===== src/rtl/scl_pkg.sv =====
// Shared types and constants for the scaler line/frame sequencer.
package scl_pkg;

  // Width of the pixel, line and address counters.
  localparam int SCL_W_BITS    = 12;
  // Smallest blank gap the filter edge-detect taps can tolerate.
  localparam int SCL_MIN_BLANK = 6;
  // Narrowest line the filter can process.
  localparam int SCL_MIN_WIDTH = 4;

  typedef enum logic [2:0] {
    ST_IDLE,
    ST_WAIT_LINE,
    ST_READ,
    ST_BLANK,
    ST_DRAIN
  } scl_state_e;

  // Effective blank length: the requested value, never below the floor.
  function automatic logic [7:0] scl_blank_len(input logic [7:0] req,
                                               input logic [7:0] floor_len);
    return (req > floor_len) ? req : floor_len;
  endfunction

endpackage


===== src/rtl/scl_blank_cnt.sv =====
// Loadable down-counter with a terminal flag; times the inter-line blank.
module scl_blank_cnt
  import scl_pkg::*;
#(
  parameter int W = 8
) (
  input  logic         clk_scl,
  input  logic         rst_scl,
  input  logic         load,
  input  logic [W-1:0] load_val,
  input  logic         en,
  output logic         done
);

  logic [W-1:0] cnt_reg;

  // Load has priority; otherwise count down and park at zero.
  always_ff @(posedge clk_scl or posedge rst_scl) begin
    if (rst_scl) begin
      cnt_reg <= '0;
    end else if (load) begin
      cnt_reg <= load_val;
    end else if (en && (cnt_reg != '0)) begin
      cnt_reg <= cnt_reg - 1'b1;
    end
  end

  assign done = (cnt_reg == '0);

endmodule


===== src/rtl/scl_line_ctrl.sv =====
// Line/frame sequencer: reads each buffered line as one contiguous enable
// window for the scaler filter, inserts blanking between lines, holds the
// filter configuration for a frame and tracks completion from o_dff5.
module scl_line_ctrl
  import scl_pkg::*;
#(
  parameter int MIN_BLANK = SCL_MIN_BLANK
) (
  input  logic                  clk_scl,
  input  logic                  rst_scl,
  input  logic                  frame_start,
  input  logic [SCL_W_BITS-1:0] cfg_width,
  input  logic [SCL_W_BITS-1:0] cfg_height,
  input  logic [7:0]            cfg_hblank,
  input  logic [1:0]            cfg_flt_in,
  input  logic                  cfg_mode_in,
  input  logic                  src_line_rdy,
  output logic                  src_line_ack,
  output logic                  lb_rd_en,
  output logic [SCL_W_BITS-1:0] lb_rd_addr,
  input  logic [7:0]            lb_rd_data,
  output logic [7:0]            scl_i_data_r,
  output logic                  scl_i_data_en,
  output logic [1:0]            scl_cfg_flt,
  output logic                  scl_cfg_mode,
  input  logic                  o_dff5,
  output logic                  busy,
  output logic                  line_done,
  output logic                  frame_done,
  output logic                  cfg_err
);

  localparam logic [7:0]            MIN_BLANK_L = 8'(MIN_BLANK);
  localparam logic [SCL_W_BITS-1:0] MIN_WIDTH_L = SCL_W_BITS'(SCL_MIN_WIDTH);

  scl_state_e            state_reg, state_next;

  logic [SCL_W_BITS-1:0] width_reg, height_reg;
  logic [7:0]            blank_reg;
  logic [1:0]            flt_reg;
  logic                  mode_reg;

  logic [SCL_W_BITS-1:0] addr_reg;
  logic [SCL_W_BITS-1:0] lines_in_reg;
  logic [SCL_W_BITS-1:0] lines_out_reg, lines_out_next;

  logic                  data_en_reg;
  logic                  dff5_d_reg;
  logic                  line_done_reg, frame_done_reg, cfg_err_reg;

  logic                  cfg_illegal;
  logic                  accept;
  logic                  cfg_err_next;
  logic                  frame_done_next;
  logic                  rd_en;
  logic                  last_rd;
  logic                  blank_load, blank_en, blank_done;
  logic [7:0]            blank_load_val;
  logic                  fall_valid;

  assign cfg_illegal = (cfg_width < MIN_WIDTH_L) || (cfg_height == '0);

  // Filter output-valid falls are only meaningful while a frame is active.
  assign fall_valid     = dff5_d_reg & ~o_dff5 & (state_reg != ST_IDLE);
  assign lines_out_next = lines_out_reg + SCL_W_BITS'(fall_valid);

  // The single WAIT_LINE sampling cycle is the last blank cycle, so BLANK
  // itself lasts blank-1 cycles; the counter ends at zero, hence blank-2.
  // This relies on MIN_BLANK being at least 2.
  assign blank_load_val = blank_reg - 8'd2;

  scl_blank_cnt #(
    .W (8)
  ) u_blank_cnt (
    .clk_scl  (clk_scl),
    .rst_scl  (rst_scl),
    .load     (blank_load),
    .load_val (blank_load_val),
    .en       (blank_en),
    .done     (blank_done)
  );

  // State register.
  always_ff @(posedge clk_scl or posedge rst_scl) begin
    if (rst_scl) begin
      state_reg <= ST_IDLE;
    end else begin
      state_reg <= state_next;
    end
  end

  // Next-state logic and per-cycle control strobes.
  always_comb begin
    state_next      = state_reg;
    accept          = 1'b0;
    cfg_err_next    = 1'b0;
    frame_done_next = 1'b0;
    rd_en           = 1'b0;
    last_rd         = 1'b0;
    blank_load      = 1'b0;
    blank_en        = 1'b0;
    case (state_reg)
      ST_IDLE: begin
        if (frame_start) begin
          if (cfg_illegal) begin
            cfg_err_next = 1'b1;
          end else begin
            accept     = 1'b1;
            state_next = ST_WAIT_LINE;
          end
        end
      end
      ST_WAIT_LINE: begin
        if (src_line_rdy) begin
          state_next = ST_READ;
        end
      end
      ST_READ: begin
        rd_en = 1'b1;
        if (addr_reg == width_reg - 1'b1) begin
          last_rd    = 1'b1;
          blank_load = 1'b1;
          state_next = ST_BLANK;
        end
      end
      ST_BLANK: begin
        blank_en = 1'b1;
        if (blank_done) begin
          state_next = (lines_in_reg < height_reg) ? ST_WAIT_LINE : ST_DRAIN;
        end
      end
      ST_DRAIN: begin
        if (lines_out_next >= height_reg) begin
          frame_done_next = 1'b1;
          state_next      = ST_IDLE;
        end
      end
      default: begin
        state_next = ST_IDLE;
      end
    endcase
  end

  // Frame shadow configuration, captured only on an accepted frame_start.
  always_ff @(posedge clk_scl or posedge rst_scl) begin
    if (rst_scl) begin
      width_reg  <= '0;
      height_reg <= '0;
      blank_reg  <= '0;
      flt_reg    <= '0;
      mode_reg   <= 1'b0;
    end else if (accept) begin
      width_reg  <= cfg_width;
      height_reg <= cfg_height;
      blank_reg  <= scl_blank_len(cfg_hblank, MIN_BLANK_L);
      flt_reg    <= cfg_flt_in;
      mode_reg   <= cfg_mode_in;
    end
  end

  // Read address and input/output line counters.
  always_ff @(posedge clk_scl or posedge rst_scl) begin
    if (rst_scl) begin
      addr_reg      <= '0;
      lines_in_reg  <= '0;
      lines_out_reg <= '0;
    end else begin
      if (rd_en && !last_rd) begin
        addr_reg <= addr_reg + 1'b1;
      end else begin
        addr_reg <= '0;
      end
      if (accept) begin
        lines_in_reg  <= '0;
        lines_out_reg <= '0;
      end else begin
        if (last_rd) begin
          lines_in_reg <= lines_in_reg + 1'b1;
        end
        lines_out_reg <= lines_out_next;
      end
    end
  end

  // Enable delay matching read latency, edge detect and status pulses.
  always_ff @(posedge clk_scl or posedge rst_scl) begin
    if (rst_scl) begin
      data_en_reg    <= 1'b0;
      dff5_d_reg     <= 1'b0;
      line_done_reg  <= 1'b0;
      frame_done_reg <= 1'b0;
      cfg_err_reg    <= 1'b0;
    end else begin
      data_en_reg    <= rd_en;
      dff5_d_reg     <= o_dff5;
      line_done_reg  <= fall_valid;
      frame_done_reg <= frame_done_next;
      cfg_err_reg    <= cfg_err_next;
    end
  end

  assign lb_rd_en      = rd_en;
  assign lb_rd_addr    = rd_en ? addr_reg : '0;
  assign src_line_ack  = last_rd;
  assign scl_i_data_en = data_en_reg;
  assign scl_i_data_r  = data_en_reg ? lb_rd_data : 8'd0;
  assign scl_cfg_flt   = flt_reg;
  assign scl_cfg_mode  = mode_reg;
  assign busy          = (state_reg != ST_IDLE);
  assign line_done     = line_done_reg;
  assign frame_done    = frame_done_reg;
  assign cfg_err       = cfg_err_reg;

endmodule


===== config.mk =====
export PLATFORM = asap7
export DESIGN_NAME = scl_line_ctrl
export DESIGN_NICKNAME = d
export VERILOG_FILES = /design/src/rtl/scl_pkg.sv /design/src/rtl/scl_blank_cnt.sv /design/src/rtl/scl_line_ctrl.sv
export SDC_FILE = /design/constraint.sdc
export NUM_CORES = 1
export LEC_CHECK = 0
export ABC_AREA = 1
export BUFFER_PORTS_ARGS = -buffer_cell BUFx4_ASAP7_75t_R
export CORE_AREA = 1 1 11.5 16.9
export CORNER = TC
export CTS_BUF_LIST = BUFx8_ASAP7_75t_R BUFx16f_ASAP7_75t_R
export DETAILED_ROUTE_END_ITERATION = 10
export DIE_AREA = 0 0 12.5 17.9
export PLACE_DENSITY_LB_ADDON = 0.25
export REMOVE_ABC_BUFFERS = 1
export SYNTH_ARGS = -nofsm -noshare
export SYNTH_HDL_FRONTEND = slang
export SYNTH_SLANG_ARGS = --single-unit

===== constraint.sdc =====
# times in ps, capacitances in fF
create_clock -name clk_scl -period 530 [get_ports clk_scl]
set_input_delay 26.5 -clock clk_scl [delete_from_list [all_inputs] [get_ports clk_scl]]
set_output_delay 26.5 -clock clk_scl [all_outputs]
set_load 1 [all_outputs]

==> results of run 1 <==
## final timing paths
kind                                                   from                                  to  cells after the start
worst min register to register  lines_in_reg[1]$_DFFE_PP0P_         lines_in_reg[1]$_DFFE_PP0P_                      1
worst max-delay path               width_reg[1]$_DFFE_PP0P_                        src_line_ack                     11
max in group asynchronous                           rst_scl            blank_reg[0]$_DFFE_PP0P_                      3
worst min-delay path                                rst_scl          scl_cfg_flt[0]$_DFFE_PP0P_                      3
worst max register to register     width_reg[1]$_DFFE_PP0P_  u_blank_cnt.cnt_reg[5]$_DFFE_PP0P_                     13
min in group clk_scl                          cfg_flt_in[0]          scl_cfg_flt[0]$_DFFE_PP0P_                      3
## through the flow
stage	util	power, mW	instance area [sq um]	setup WS (ps)
final	0.6937	0.9918	113.2	21.72
after global routing	0.6937	1.030	113.2	1.718
after CTS	0.6937	0.9953	113.2	22.09
after detailed placement	0.6756	0.8506	110.3	57.99
after global placement	0.6756	0.8382	110.3	70.65
after floorplan	-	0.7674	98.53	2.064
## where the power goes
part	switching [mW]	total (mW)	internal, mW
registers	0.0767	0.311	0.234
clock network	0.0747	0.145	0.0700
logic	0.303	0.536	0.233
total	0.455	0.992	0.537
## cell usage in the layout, fill, tap and decap left out, types with 6 or more instances in the layout
cell,n
AND2x2_ASAP7_75t_R,39
AND3x1_ASAP7_75t_R,57
AO21x1_ASAP7_75t_R,44
AOI21x1_ASAP7_75t_R,35
BUFx2_ASAP7_75t_R,9
BUFx4_ASAP7_75t_R,77
BUFx8_ASAP7_75t_R,10
DFFASRHQNx1_ASAP7_75t_R,87
INVx1_ASAP7_75t_R,113
INVx2_ASAP7_75t_R,8
NAND2x1_ASAP7_75t_R,85
NAND2x2_ASAP7_75t_R,6
NAND3x1_ASAP7_75t_R,24
NOR2x1_ASAP7_75t_R,82
NOR2x2_ASAP7_75t_R,7
NOR3x1_ASAP7_75t_R,10
OA21x2_ASAP7_75t_R,7
OAI21x1_ASAP7_75t_R,49
OR4x1_ASAP7_75t_R,6
TIEHIx1_ASAP7_75t_R,87
XOR2x2_ASAP7_75t_R,29
## cell type report
cell class | count | area (sq um) | share of cell area
clock buffer | 10 | 1.750 | 0.01545
tap | 116 | 3.383 | 0.02988
timing repair buffer | 90 | 8.981 | 0.07933
sequential | 87 | 32.98 | 0.2913
inverter | 121 | 5.424 | 0.04791
multi-input combinational | 517 | 56.35 | 0.4977
clock inverter | 6 | 0.5395 | 0.004765
tie | 87 | 3.805 | 0.03361
## routing by layer
metal | wire length, um | track usage
M4 | 133 | 0.02194
M7 | 0 | 0
M6 | 0 | 0
M3 | 1043 | 0.2411
M2 | 558 | 0.2037
M5 | 63 | 0.02672
## cell families (layout without fill, tap and decap cells)
group / count (synthesis) / after routing / share of synthesized area
simple gates: 333 / 333 / 0.3571
other cells: 1 / 87 / 0.0004520
buf+inv: 143 / 227 / 0.07639
flops: 87 / 87 / 0.3408
compound gates: 144 / 144 / 0.1603
fa+ha+maj: 5 / 5 / 0.006780
xor+xnor: 35 / 35 / 0.05816
## tightest hold or removal path: stages
cell                delay, ps
BUFx4_ASAP7_75t_R          22
INVx2_ASAP7_75t_R           7
BUFx6f_ASAP7_75t_R         33
## repair_timing
action,4_1_cts,5_1_grt
resized for setup,0,0
hold buffers,9,0
endpoints found under the hold margin,8,0
setup buffers,0,0
==> impl_metrics.ini, run 1 <==
[cts]
clockBufferDepth = 2
cts_inserted_buffers = 9
cts_tree = done
clock_sink_count = 87
level_count_of_the_clock_h_tree = 3
clock-root-buffer = BUFx8_ASAP7_75t_R
clock_latency_late_sink_ps = 56
clkSlewWorstSetupHoldPaths_ps = 20

[placement]
place_inst = 1009
finalWeightedCongestion = 0.5562
place_hpwl_um = 1417
numPortBuffers = 77

[global_routing]
grt_overflow_total = 0
grt_pass1_vias = 6537
grt_max_degree = 88
grt_usage = 0.1026
global_route_wire_length_before_repair_um = 2987

[sta]
hold_violations_final = 2
maxSlewHeadroom = 0.2712
period_share = 0.9590
worst-slew-pin-transition_ps = 233.2
whs_ps = -6.523
rsz0062_at_grt = false
setup-violations-final = 0
max_clock_freq_mhz = 1967
fin_crit_ps = 508.3
finClkSkew_ps = 4.401
fin_tns_setup_ps = 0
final-max-slew-violation-count = 0

[critical_path]
cp-end-kind = primary output
worst_path_most_repeated_cell = NAND3x2_ASAP7_75t_R
crit_slowest_cell = DFFASRHQNx1_ASAP7_75t_R
max_stage_delay_ps = 96
critPathBufInv = 2
crit_chain = NAND3x2, NOR3x2, NAND3x2, NOR3x2, NOR2x1, INVx1, AOI21x1, NOR2x2, NAND3x2, NOR2x2, BUFx4
timing.critical_path.max_delay_family = simple AND/OR/NAND/NOR gates
timing.critical_path.required_ps = 503
critical_path_class = flip-flop to primary output
kind_of_start_point_of_the_critical_path = flip-flop
worst-r2r-setup-slack_ps = 56
cp_max_fo = 7
critPathArrivalTime_ps = 482

[min_path]
min-delay-path-class = primary input to asynchronous set/reset pin

[synthesis]
synth-seq-cells = 87
synth.area.top_cells = DFFASRHQNx1_ASAP7_75t_R (34%), NAND2x1_ASAP7_75t_R (7.7%), NOR2x1_ASAP7_75t_R (7.4%)
yosys_warnings = 1
syn-mean-instance-area_sq_um = 0.1294
yosys.cell_types.count = 37
yosys.cell_count.top_type = INVx1_ASAP7_75t_R
post-synth-top-area-fraction = 0.3408
seq_area_frac_synth = 0.3408
ys_dominant_reg_cell = DFFASRHQNx1_ASAP7_75t_R
post_synthesis_cell_area_sq_um = 96.77
synth_top_cells_by_count = INVx1_ASAP7_75t_R (115), DFFASRHQNx1_ASAP7_75t_R (87), NAND2x1_ASAP7_75t_R (85)
yosys.area.top_type = DFFASRHQNx1_ASAP7_75t_R
async_flop_share = 1.000
syn_inst = 748

[layout]
antenna_cells = 0
fill_cells = 870
nets = 961
syn_to_final_growth_pct = 17.00
finalNonFillerCells = 1034
drive_above_1_share = 0.2473

[die]
chipHeight_um = 17.90
dieArea_sq_um = 223.8
placementRows = 58
initial_core_util = 0.5929
chipWidth_um = 12.50
core-area_sq_um = 163.2
num_io_pins = 78

[outcome]
status = complete, but fails checks
failing_checks = hold timing

[drt]
drt-total-wl_um = 1798
postRouteAntennaNets = 0
routed_wire_length_per_instance_um = 1.739
detailedRoute.firstPassIterationCount = 3
route.vias.total = 6589
avgViaCountPerCell = 6.372
drt_first_iter_violations = 141
drc = 0

[run]
max-cap-violations = 0

[power]
ir_worst_vdd_uv = 3142
powerDensity_nw_per_um2 = 8760
static-leakage-power_nw = 83.43
No activity file was read; power rests on OpenSTA's default activity.
==> inputs of run 2 (changes only) <==
--- a/config.mk
+++ b/config.mk
@@ -8,9 +8,10 @@
 export ABC_AREA = 1
 export BUFFER_PORTS_ARGS = -buffer_cell BUFx4_ASAP7_75t_R
-export CORE_AREA = 1 1 11.5 16.9
+export CORE_AREA = 1 1 13.8 20.4
 export CORNER = TC
 export CTS_BUF_LIST = BUFx8_ASAP7_75t_R BUFx16f_ASAP7_75t_R
 export DETAILED_ROUTE_END_ITERATION = 10
-export DIE_AREA = 0 0 12.5 17.9
+export DIE_AREA = 0 0 14.8 21.4
+export GPL_TIMING_DRIVEN = 0
 export PLACE_DENSITY_LB_ADDON = 0.25
 export REMOVE_ABC_BUFFERS = 1
--- a/constraint.sdc
+++ b/constraint.sdc
@@ -3,3 +3,3 @@
 set_input_delay 26.5 -clock clk_scl [delete_from_list [all_inputs] [get_ports clk_scl]]
 set_output_delay 26.5 -clock clk_scl [all_outputs]
-set_load 1 [all_outputs]
+set_load 5 [all_outputs]
==> impl_metrics.ini, run 2 (synthesis results as in run 1) <==
[layout]
layout_commonest_cell = INVx1_ASAP7_75t_R
drive_above_1_share = 0.2495
postLayoutCoreUtil = 0.4702
finalNonFillerCells = 1064
layout.cells.most_common_list = INVx1_ASAP7_75t_R (114), DFFASRHQNx1_ASAP7_75t_R (87), TIEHIx1_ASAP7_75t_R (87), NAND2x1_ASAP7_75t_R (85), NOR2x1_ASAP7_75t_R (82)
antenna_cells = 0
syn_to_final_growth_pct = 18.70
nets = 965

[outcome]
status = complete, no violations

[sta]
final-max-slew-violation-count = 0
worst-slew-pin-transition_ps = 125.2
max_clock_freq_mhz = 1991
finClkSkew_ps = 5.982
period_share = 0.9478
rsz0062_at_grt = false
setup-violations-final = 0
hold_violations_final = 0
maxSlewHeadroom = 0.6087
fin_crit_ps = 502.4
whs_ps = 4.907

[cts]
cts_inserted_buffers = 9
clock-root-buffer = BUFx8_ASAP7_75t_R
cts_tree = done
clkSlewWorstSetupHoldPaths_ps = 18
level_count_of_the_clock_h_tree = 3
clock_sink_count = 87
clock_latency_late_sink_ps = 58
clockBufferDepth = 2

[drt]
drt-total-wl_um = 1870
route.vias.total = 6504
detailedRoute.firstPassIterationCount = 3
drc = 0
avgViaCountPerCell = 6.113
routed_wire_length_per_instance_um = 1.758
postRouteAntennaNets = 0
drt_first_iter_violations = 61

[die]
chipWidth_um = 14.80
chipHeight_um = 21.40
dieArea_sq_um = 316.7
placementRows = 71
initial_core_util = 0.3961
core-area_sq_um = 244.3
num_io_pins = 78

[critical_path]
count_of_cells_along_the_worst_register_to_register_path = 9
reg2reg_to = lines_in_reg[6]$_DFFE_PP0P_
critical_path_class = flip-flop to primary output
timing.critical_path.required_ps = 503
worst-r2r-setup-slack_ps = 43
worstReg2RegStart = state_reg[0]$_DFFE_PP0P_
cp_max_fo = 7
cp-end-kind = primary output
kind_of_start_point_of_the_critical_path = flip-flop
critPathArrivalTime_ps = 476

[global_routing]
grt_overflow_total = 0
grt_usage = 0.07536
grt_max_degree = 40
grt_pass1_vias = 6335
global_route_wire_length_before_repair_um = 3015

[placement]
finalWeightedCongestion = 0.5091
place_inst = 1034
numPortBuffers = 77
place_hpwl_um = 1483

[power]
static-leakage-power_nw = 84.91
powerDensity_nw_per_um2 = 8770
ir_worst_vdd_uv = 2105

[run]
max-cap-violations = 0

[min_path]
min-delay-path-class = primary input to asynchronous set/reset pin
## run 2: cell count changes in the layout (fill, tap and decap cells not counted), moves of 2 or more
| cell | before | now |
|---|---|---|
| BUFx16f_ASAP7_75t_R | 0 | 2 |
| INVx3_ASAP7_75t_R | 2 | 5 |
| INVx5_ASAP7_75t_R | 2 | 0 |
| BUFx6f_ASAP7_75t_R | 2 | 0 |
| BUFx3_ASAP7_75t_R | 2 | 4 |
## run 2: metal layers
metal  part of all wire  GRT usage  wire (um)  vias up
M1                    -          -          -     2622
M2                 0.34     0.1444        637     3622
M3                 0.58     0.1790       1086      200
M4                0.047    0.01645         87       58
M5                0.030    0.02078         57        2
M6               0.0011          0          2        0
M7                    0          0          0        -
## run 2: worst max-delay path by stage
stage,from,to,cells past startpoint
after global placement,state_reg[0]$_DFFE_PP0P_,lines_in_reg[6]$_DFFE_PP0P_,8
after floorplan,state_reg[0]$_DFFE_PP0P_,lines_in_reg[6]$_DFFE_PP0P_,8
after detailed placement,state_reg[0]$_DFFE_PP0P_,lines_in_reg[6]$_DFFE_PP0P_,9
final,width_reg[0]$_DFFE_PP0P_,src_line_ack,11
after CTS,state_reg[0]$_DFFE_PP0P_,lines_in_reg[6]$_DFFE_PP0P_,9
after global routing,width_reg[0]$_DFFE_PP0P_,src_line_ack,11
## run 2: area by class of cell
type	instances	area [sq um]
Fill cell	1380	129.4
Multi-Input combinational cell	517	56.41
Sequential cell	87	32.98
Timing Repair Buffer	94	10.02
Inverter	121	5.453
Tap cell	142	4.141
Tie cell	87	3.805
Clock buffer	9	1.575
Clock inverter	7	0.4811
## run 2: critical path, cell delays in order, from the launching register on
cell                     delay [ps]
DFFASRHQNx1_ASAP7_75t_R          92
NAND3x2_ASAP7_75t_R              46
NOR3x2_ASAP7_75t_R               29
NAND3x2_ASAP7_75t_R              32
NOR2x2_ASAP7_75t_R               21
NAND3x2_ASAP7_75t_R              30
INVx2_ASAP7_75t_R                14
NOR3x1_ASAP7_75t_R               18
NOR2x2_ASAP7_75t_R               25
NAND3x2_ASAP7_75t_R              29
NOR2x2_ASAP7_75t_R               31
BUFx4_ASAP7_75t_R                46
## run 2: through the flow
| step | setup slack, ps | instance area [sq um] | TNS, ps | total power, mW |
|---|---|---|---|---|
| 2_1_floorplan | -22.26 | 98.53 | -35.45 | 0.7856 |
| 3_3_place_gp | -133.6 | 110.5 | -3975 | 0.8649 |
| 3_5_place_dp | -11.50 | 111.7 | -21.33 | 0.8732 |
| 4_1_cts | 7.345 | 114.5 | 0 | 1.008 |
| 5_1_grt | 1.773 | 114.9 | 0 | 1.051 |
| 6_report | 27.64 | 114.9 | 0 | 1.007 |
## run 2: power breakdown
| part | total (mW) | switching [mW] | internal [mW] |
|---|---|---|---|
| Clock | 0.134 | 0.0720 | 0.0624 |
| Combinational | 0.569 | 0.327 | 0.242 |
| Sequential | 0.304 | 0.0704 | 0.234 |
## run 2: timing repair
action                                  in CTS  in global routing
endpoints found under the setup margin       2                  3
endpoints found under the hold margin       25                  0
hold buffers                                10                  0
gates resized for setup                      1                  1
setup buffers                                0                  4
gates cloned                                 0                  0
==> inputs of run 3 (changes only) <==
Settings changed: CELL_PAD_IN_SITES_DETAIL_PLACEMENT set to 1, CELL_PAD_IN_SITES_GLOBAL_PLACEMENT set to 1.
==> impl_metrics.ini, run 3 (synthesis results as in run 1) <==
[outcome]
status = complete, no violations

[critical_path]
crit_chain = NAND3x2, NOR3x2, NAND3x2, NOR2x2, NAND3x2, INVx2, NOR3x1, NOR2x2, NAND3x2, NOR2x2, BUFx4
timing.critical_path.required_ps = 503
worstReg2RegStart = width_reg[0]$_DFFE_PP0P_
kind_of_start_point_of_the_critical_path = flip-flop
worst_setup_path_endpoint = src_line_ack
critical_path_class = flip-flop to primary output
cp_max_fo = 7
max_stage_delay_ps = 92
critPathArrivalTime_ps = 476
reg2reg_to = u_blank_cnt.cnt_reg[3]$_DFFE_PP0P_
cp-end-kind = primary output
critPathBufInv = 2
worst-r2r-setup-slack_ps = 60
count_of_cells_along_the_worst_register_to_register_path = 13
worst_path_most_repeated_cell = NAND3x2_ASAP7_75t_R
timing.critical_path.max_delay_family = simple AND/OR/NAND/NOR gates
crit_slowest_cell = DFFASRHQNx1_ASAP7_75t_R
crit_start = width_reg[0]$_DFFE_PP0P_
critical_path_cell_count = 11

[cts]
clock-root-buffer = BUFx8_ASAP7_75t_R
level_count_of_the_clock_h_tree = 3
cts_tree = done
clock_sink_count = 87
clkSlewWorstSetupHoldPaths_ps = 17
clockBufferDepth = 2
cts_inserted_buffers = 9
clock_latency_late_sink_ps = 56

[sta]
maxSlewHeadroom = 0.6005
fin_crit_ps = 502.4
fin_tns_setup_ps = 0
final-max-slew-violation-count = 0
max_clock_freq_mhz = 1990
worst-slew-pin-transition_ps = 127.8
final.setup.worst_slack_ps = 27.60
hold_violations_final = 0
finClkSkew_ps = 3.809
period_share = 0.9479
setup-violations-final = 0
rsz0062_at_grt = false

[layout]
finalInstanceArea_sq_um = 114.8
syn_to_final_growth_pct = 18.61
layout.cells.most_common_list = INVx1_ASAP7_75t_R (118), DFFASRHQNx1_ASAP7_75t_R (87), TIEHIx1_ASAP7_75t_R (87), NAND2x1_ASAP7_75t_R (85), NOR2x1_ASAP7_75t_R (82)
nets = 963
layout_commonest_cell = INVx1_ASAP7_75t_R
final-seq-area_sq_um = 32.98
postLayoutCoreUtil = 0.4698
fill_cells = 1668
drive_above_1_share = 0.2435
antenna_cells = 0
area_of_the_multi_input_gates_sq_um = 56.41
finalNonFillerCells = 1062

[placement]
placed_area_sq_um = 111.7
place_worst_setup_slack_ps = 8.083
place_inst = 1034
numPortBuffers = 77
place_hpwl_um = 1548
finalWeightedCongestion = 0.5121

[drt]
m3_wirelength_um = 1105
drt_first_iter_violations = 80
drt-total-wl_um = 1944
route.vias.total = 6534
detailedRoute.firstPassIterationCount = 3
routed_wire_length_per_instance_um = 1.831
routed-wl-m4_um = 83
drc = 0
postRouteAntennaNets = 0
avgViaCountPerCell = 6.153
wirelength_m2_um = 689

[global_routing]
grt_usage = 0.07996
grt_overflow_total = 0
grt_pass1_vias = 6764
grt_max_degree = 42
global_route_wire_length_before_repair_um = 3192

[die]
dieArea_sq_um = 316.7
core-area_sq_um = 244.3
num_io_pins = 78
chipWidth_um = 14.80
initial_core_util = 0.3961
chipHeight_um = 21.40
placementRows = 71

[power]
ir_worst_vdd_uv = 1997
powerDensity_nw_per_um2 = 8807
static-leakage-power_nw = 84.80

[min_path]
min-delay-path-class = primary input to asynchronous set/reset pin

[run]
max-cap-violations = 0
-- run 3: cell count changes in the layout (fill, tap and decap cells not counted) --
| cell | previous run | this run |
|---|---|---|
| INVx4_ASAP7_75t_R | 2 | 0 |
| INVx3_ASAP7_75t_R | 5 | 3 |
| BUFx8_ASAP7_75t_R | 9 | 11 |
| INVx1_ASAP7_75t_R | 114 | 118 |
| INVx2_ASAP7_75t_R | 7 | 5 |
| BUFx3_ASAP7_75t_R | 4 | 2 |
-- run 3: through the flow --
stage                     power, mW  hold WS, ps
after floorplan              0.7856        16.12
after global placement       0.8662        39.99
after detailed placement     0.8761        40.03
after CTS                     1.017       0.9916
after global routing          1.057       0.1129
final                         1.011       0.8186
-- run 3: worst min-delay path: stages --
cell,delay [ps]
BUFx2_ASAP7_75t_R,15
BUFx4_ASAP7_75t_R,25
INVx3_ASAP7_75t_R,22
-- run 3: layer usage --
layer / global-route usage / vias up / share of wire
M2: 0.1524 / 3677 / 0.35
M4: 0.01747 / 69 / 0.043
M1: - / 2617 / -
M6: 0 / 0 / 0
M5: 0.02386 / 4 / 0.034
M7: 0 / - / 0
M3: 0.1893 / 167 / 0.57
-- run 3: worst min-delay path by stage --
stage | start | end | slack [ps]
floorplan | o_dff5 | dff5_d_reg$_DFF_PP0_ | 16
global placement | o_dff5 | dff5_d_reg$_DFF_PP0_ | 40
detailed placement | o_dff5 | dff5_d_reg$_DFF_PP0_ | 40
CTS | rst_scl | line_done$_DFF_PP0_ | 1
global route | rst_scl | line_done$_DFF_PP0_ | 0.1
finish | rst_scl | line_done$_DFF_PP0_ | 0.8
-- run 3: final cells by class --
type | count | share of cell area
Clock buffer | 11 | 0.01677
Clock inverter | 5 | 0.001905
Timing Repair Buffer | 92 | 0.08575
Inverter | 121 | 0.04751
Sequential cell | 87 | 0.2873
Multi-Input combinational cell | 517 | 0.4915
Tie cell | 87 | 0.03316
Tap cell | 142 | 0.03608
-- run 3: where the power goes --
part / internal [mW] / switching, mW / total, mW
registers: 0.234 / 0.0735 / 0.308
logic: 0.239 / 0.324 / 0.563
clock network: 0.0720 / 0.0677 / 0.140
-- run 3: timing repair --
action	CTS	global route
hold buffers	10	0
setup endpoints to repair	0	2
setup buffers	0	2
gates resized for setup	0	2
hold endpoints to repair	24	0
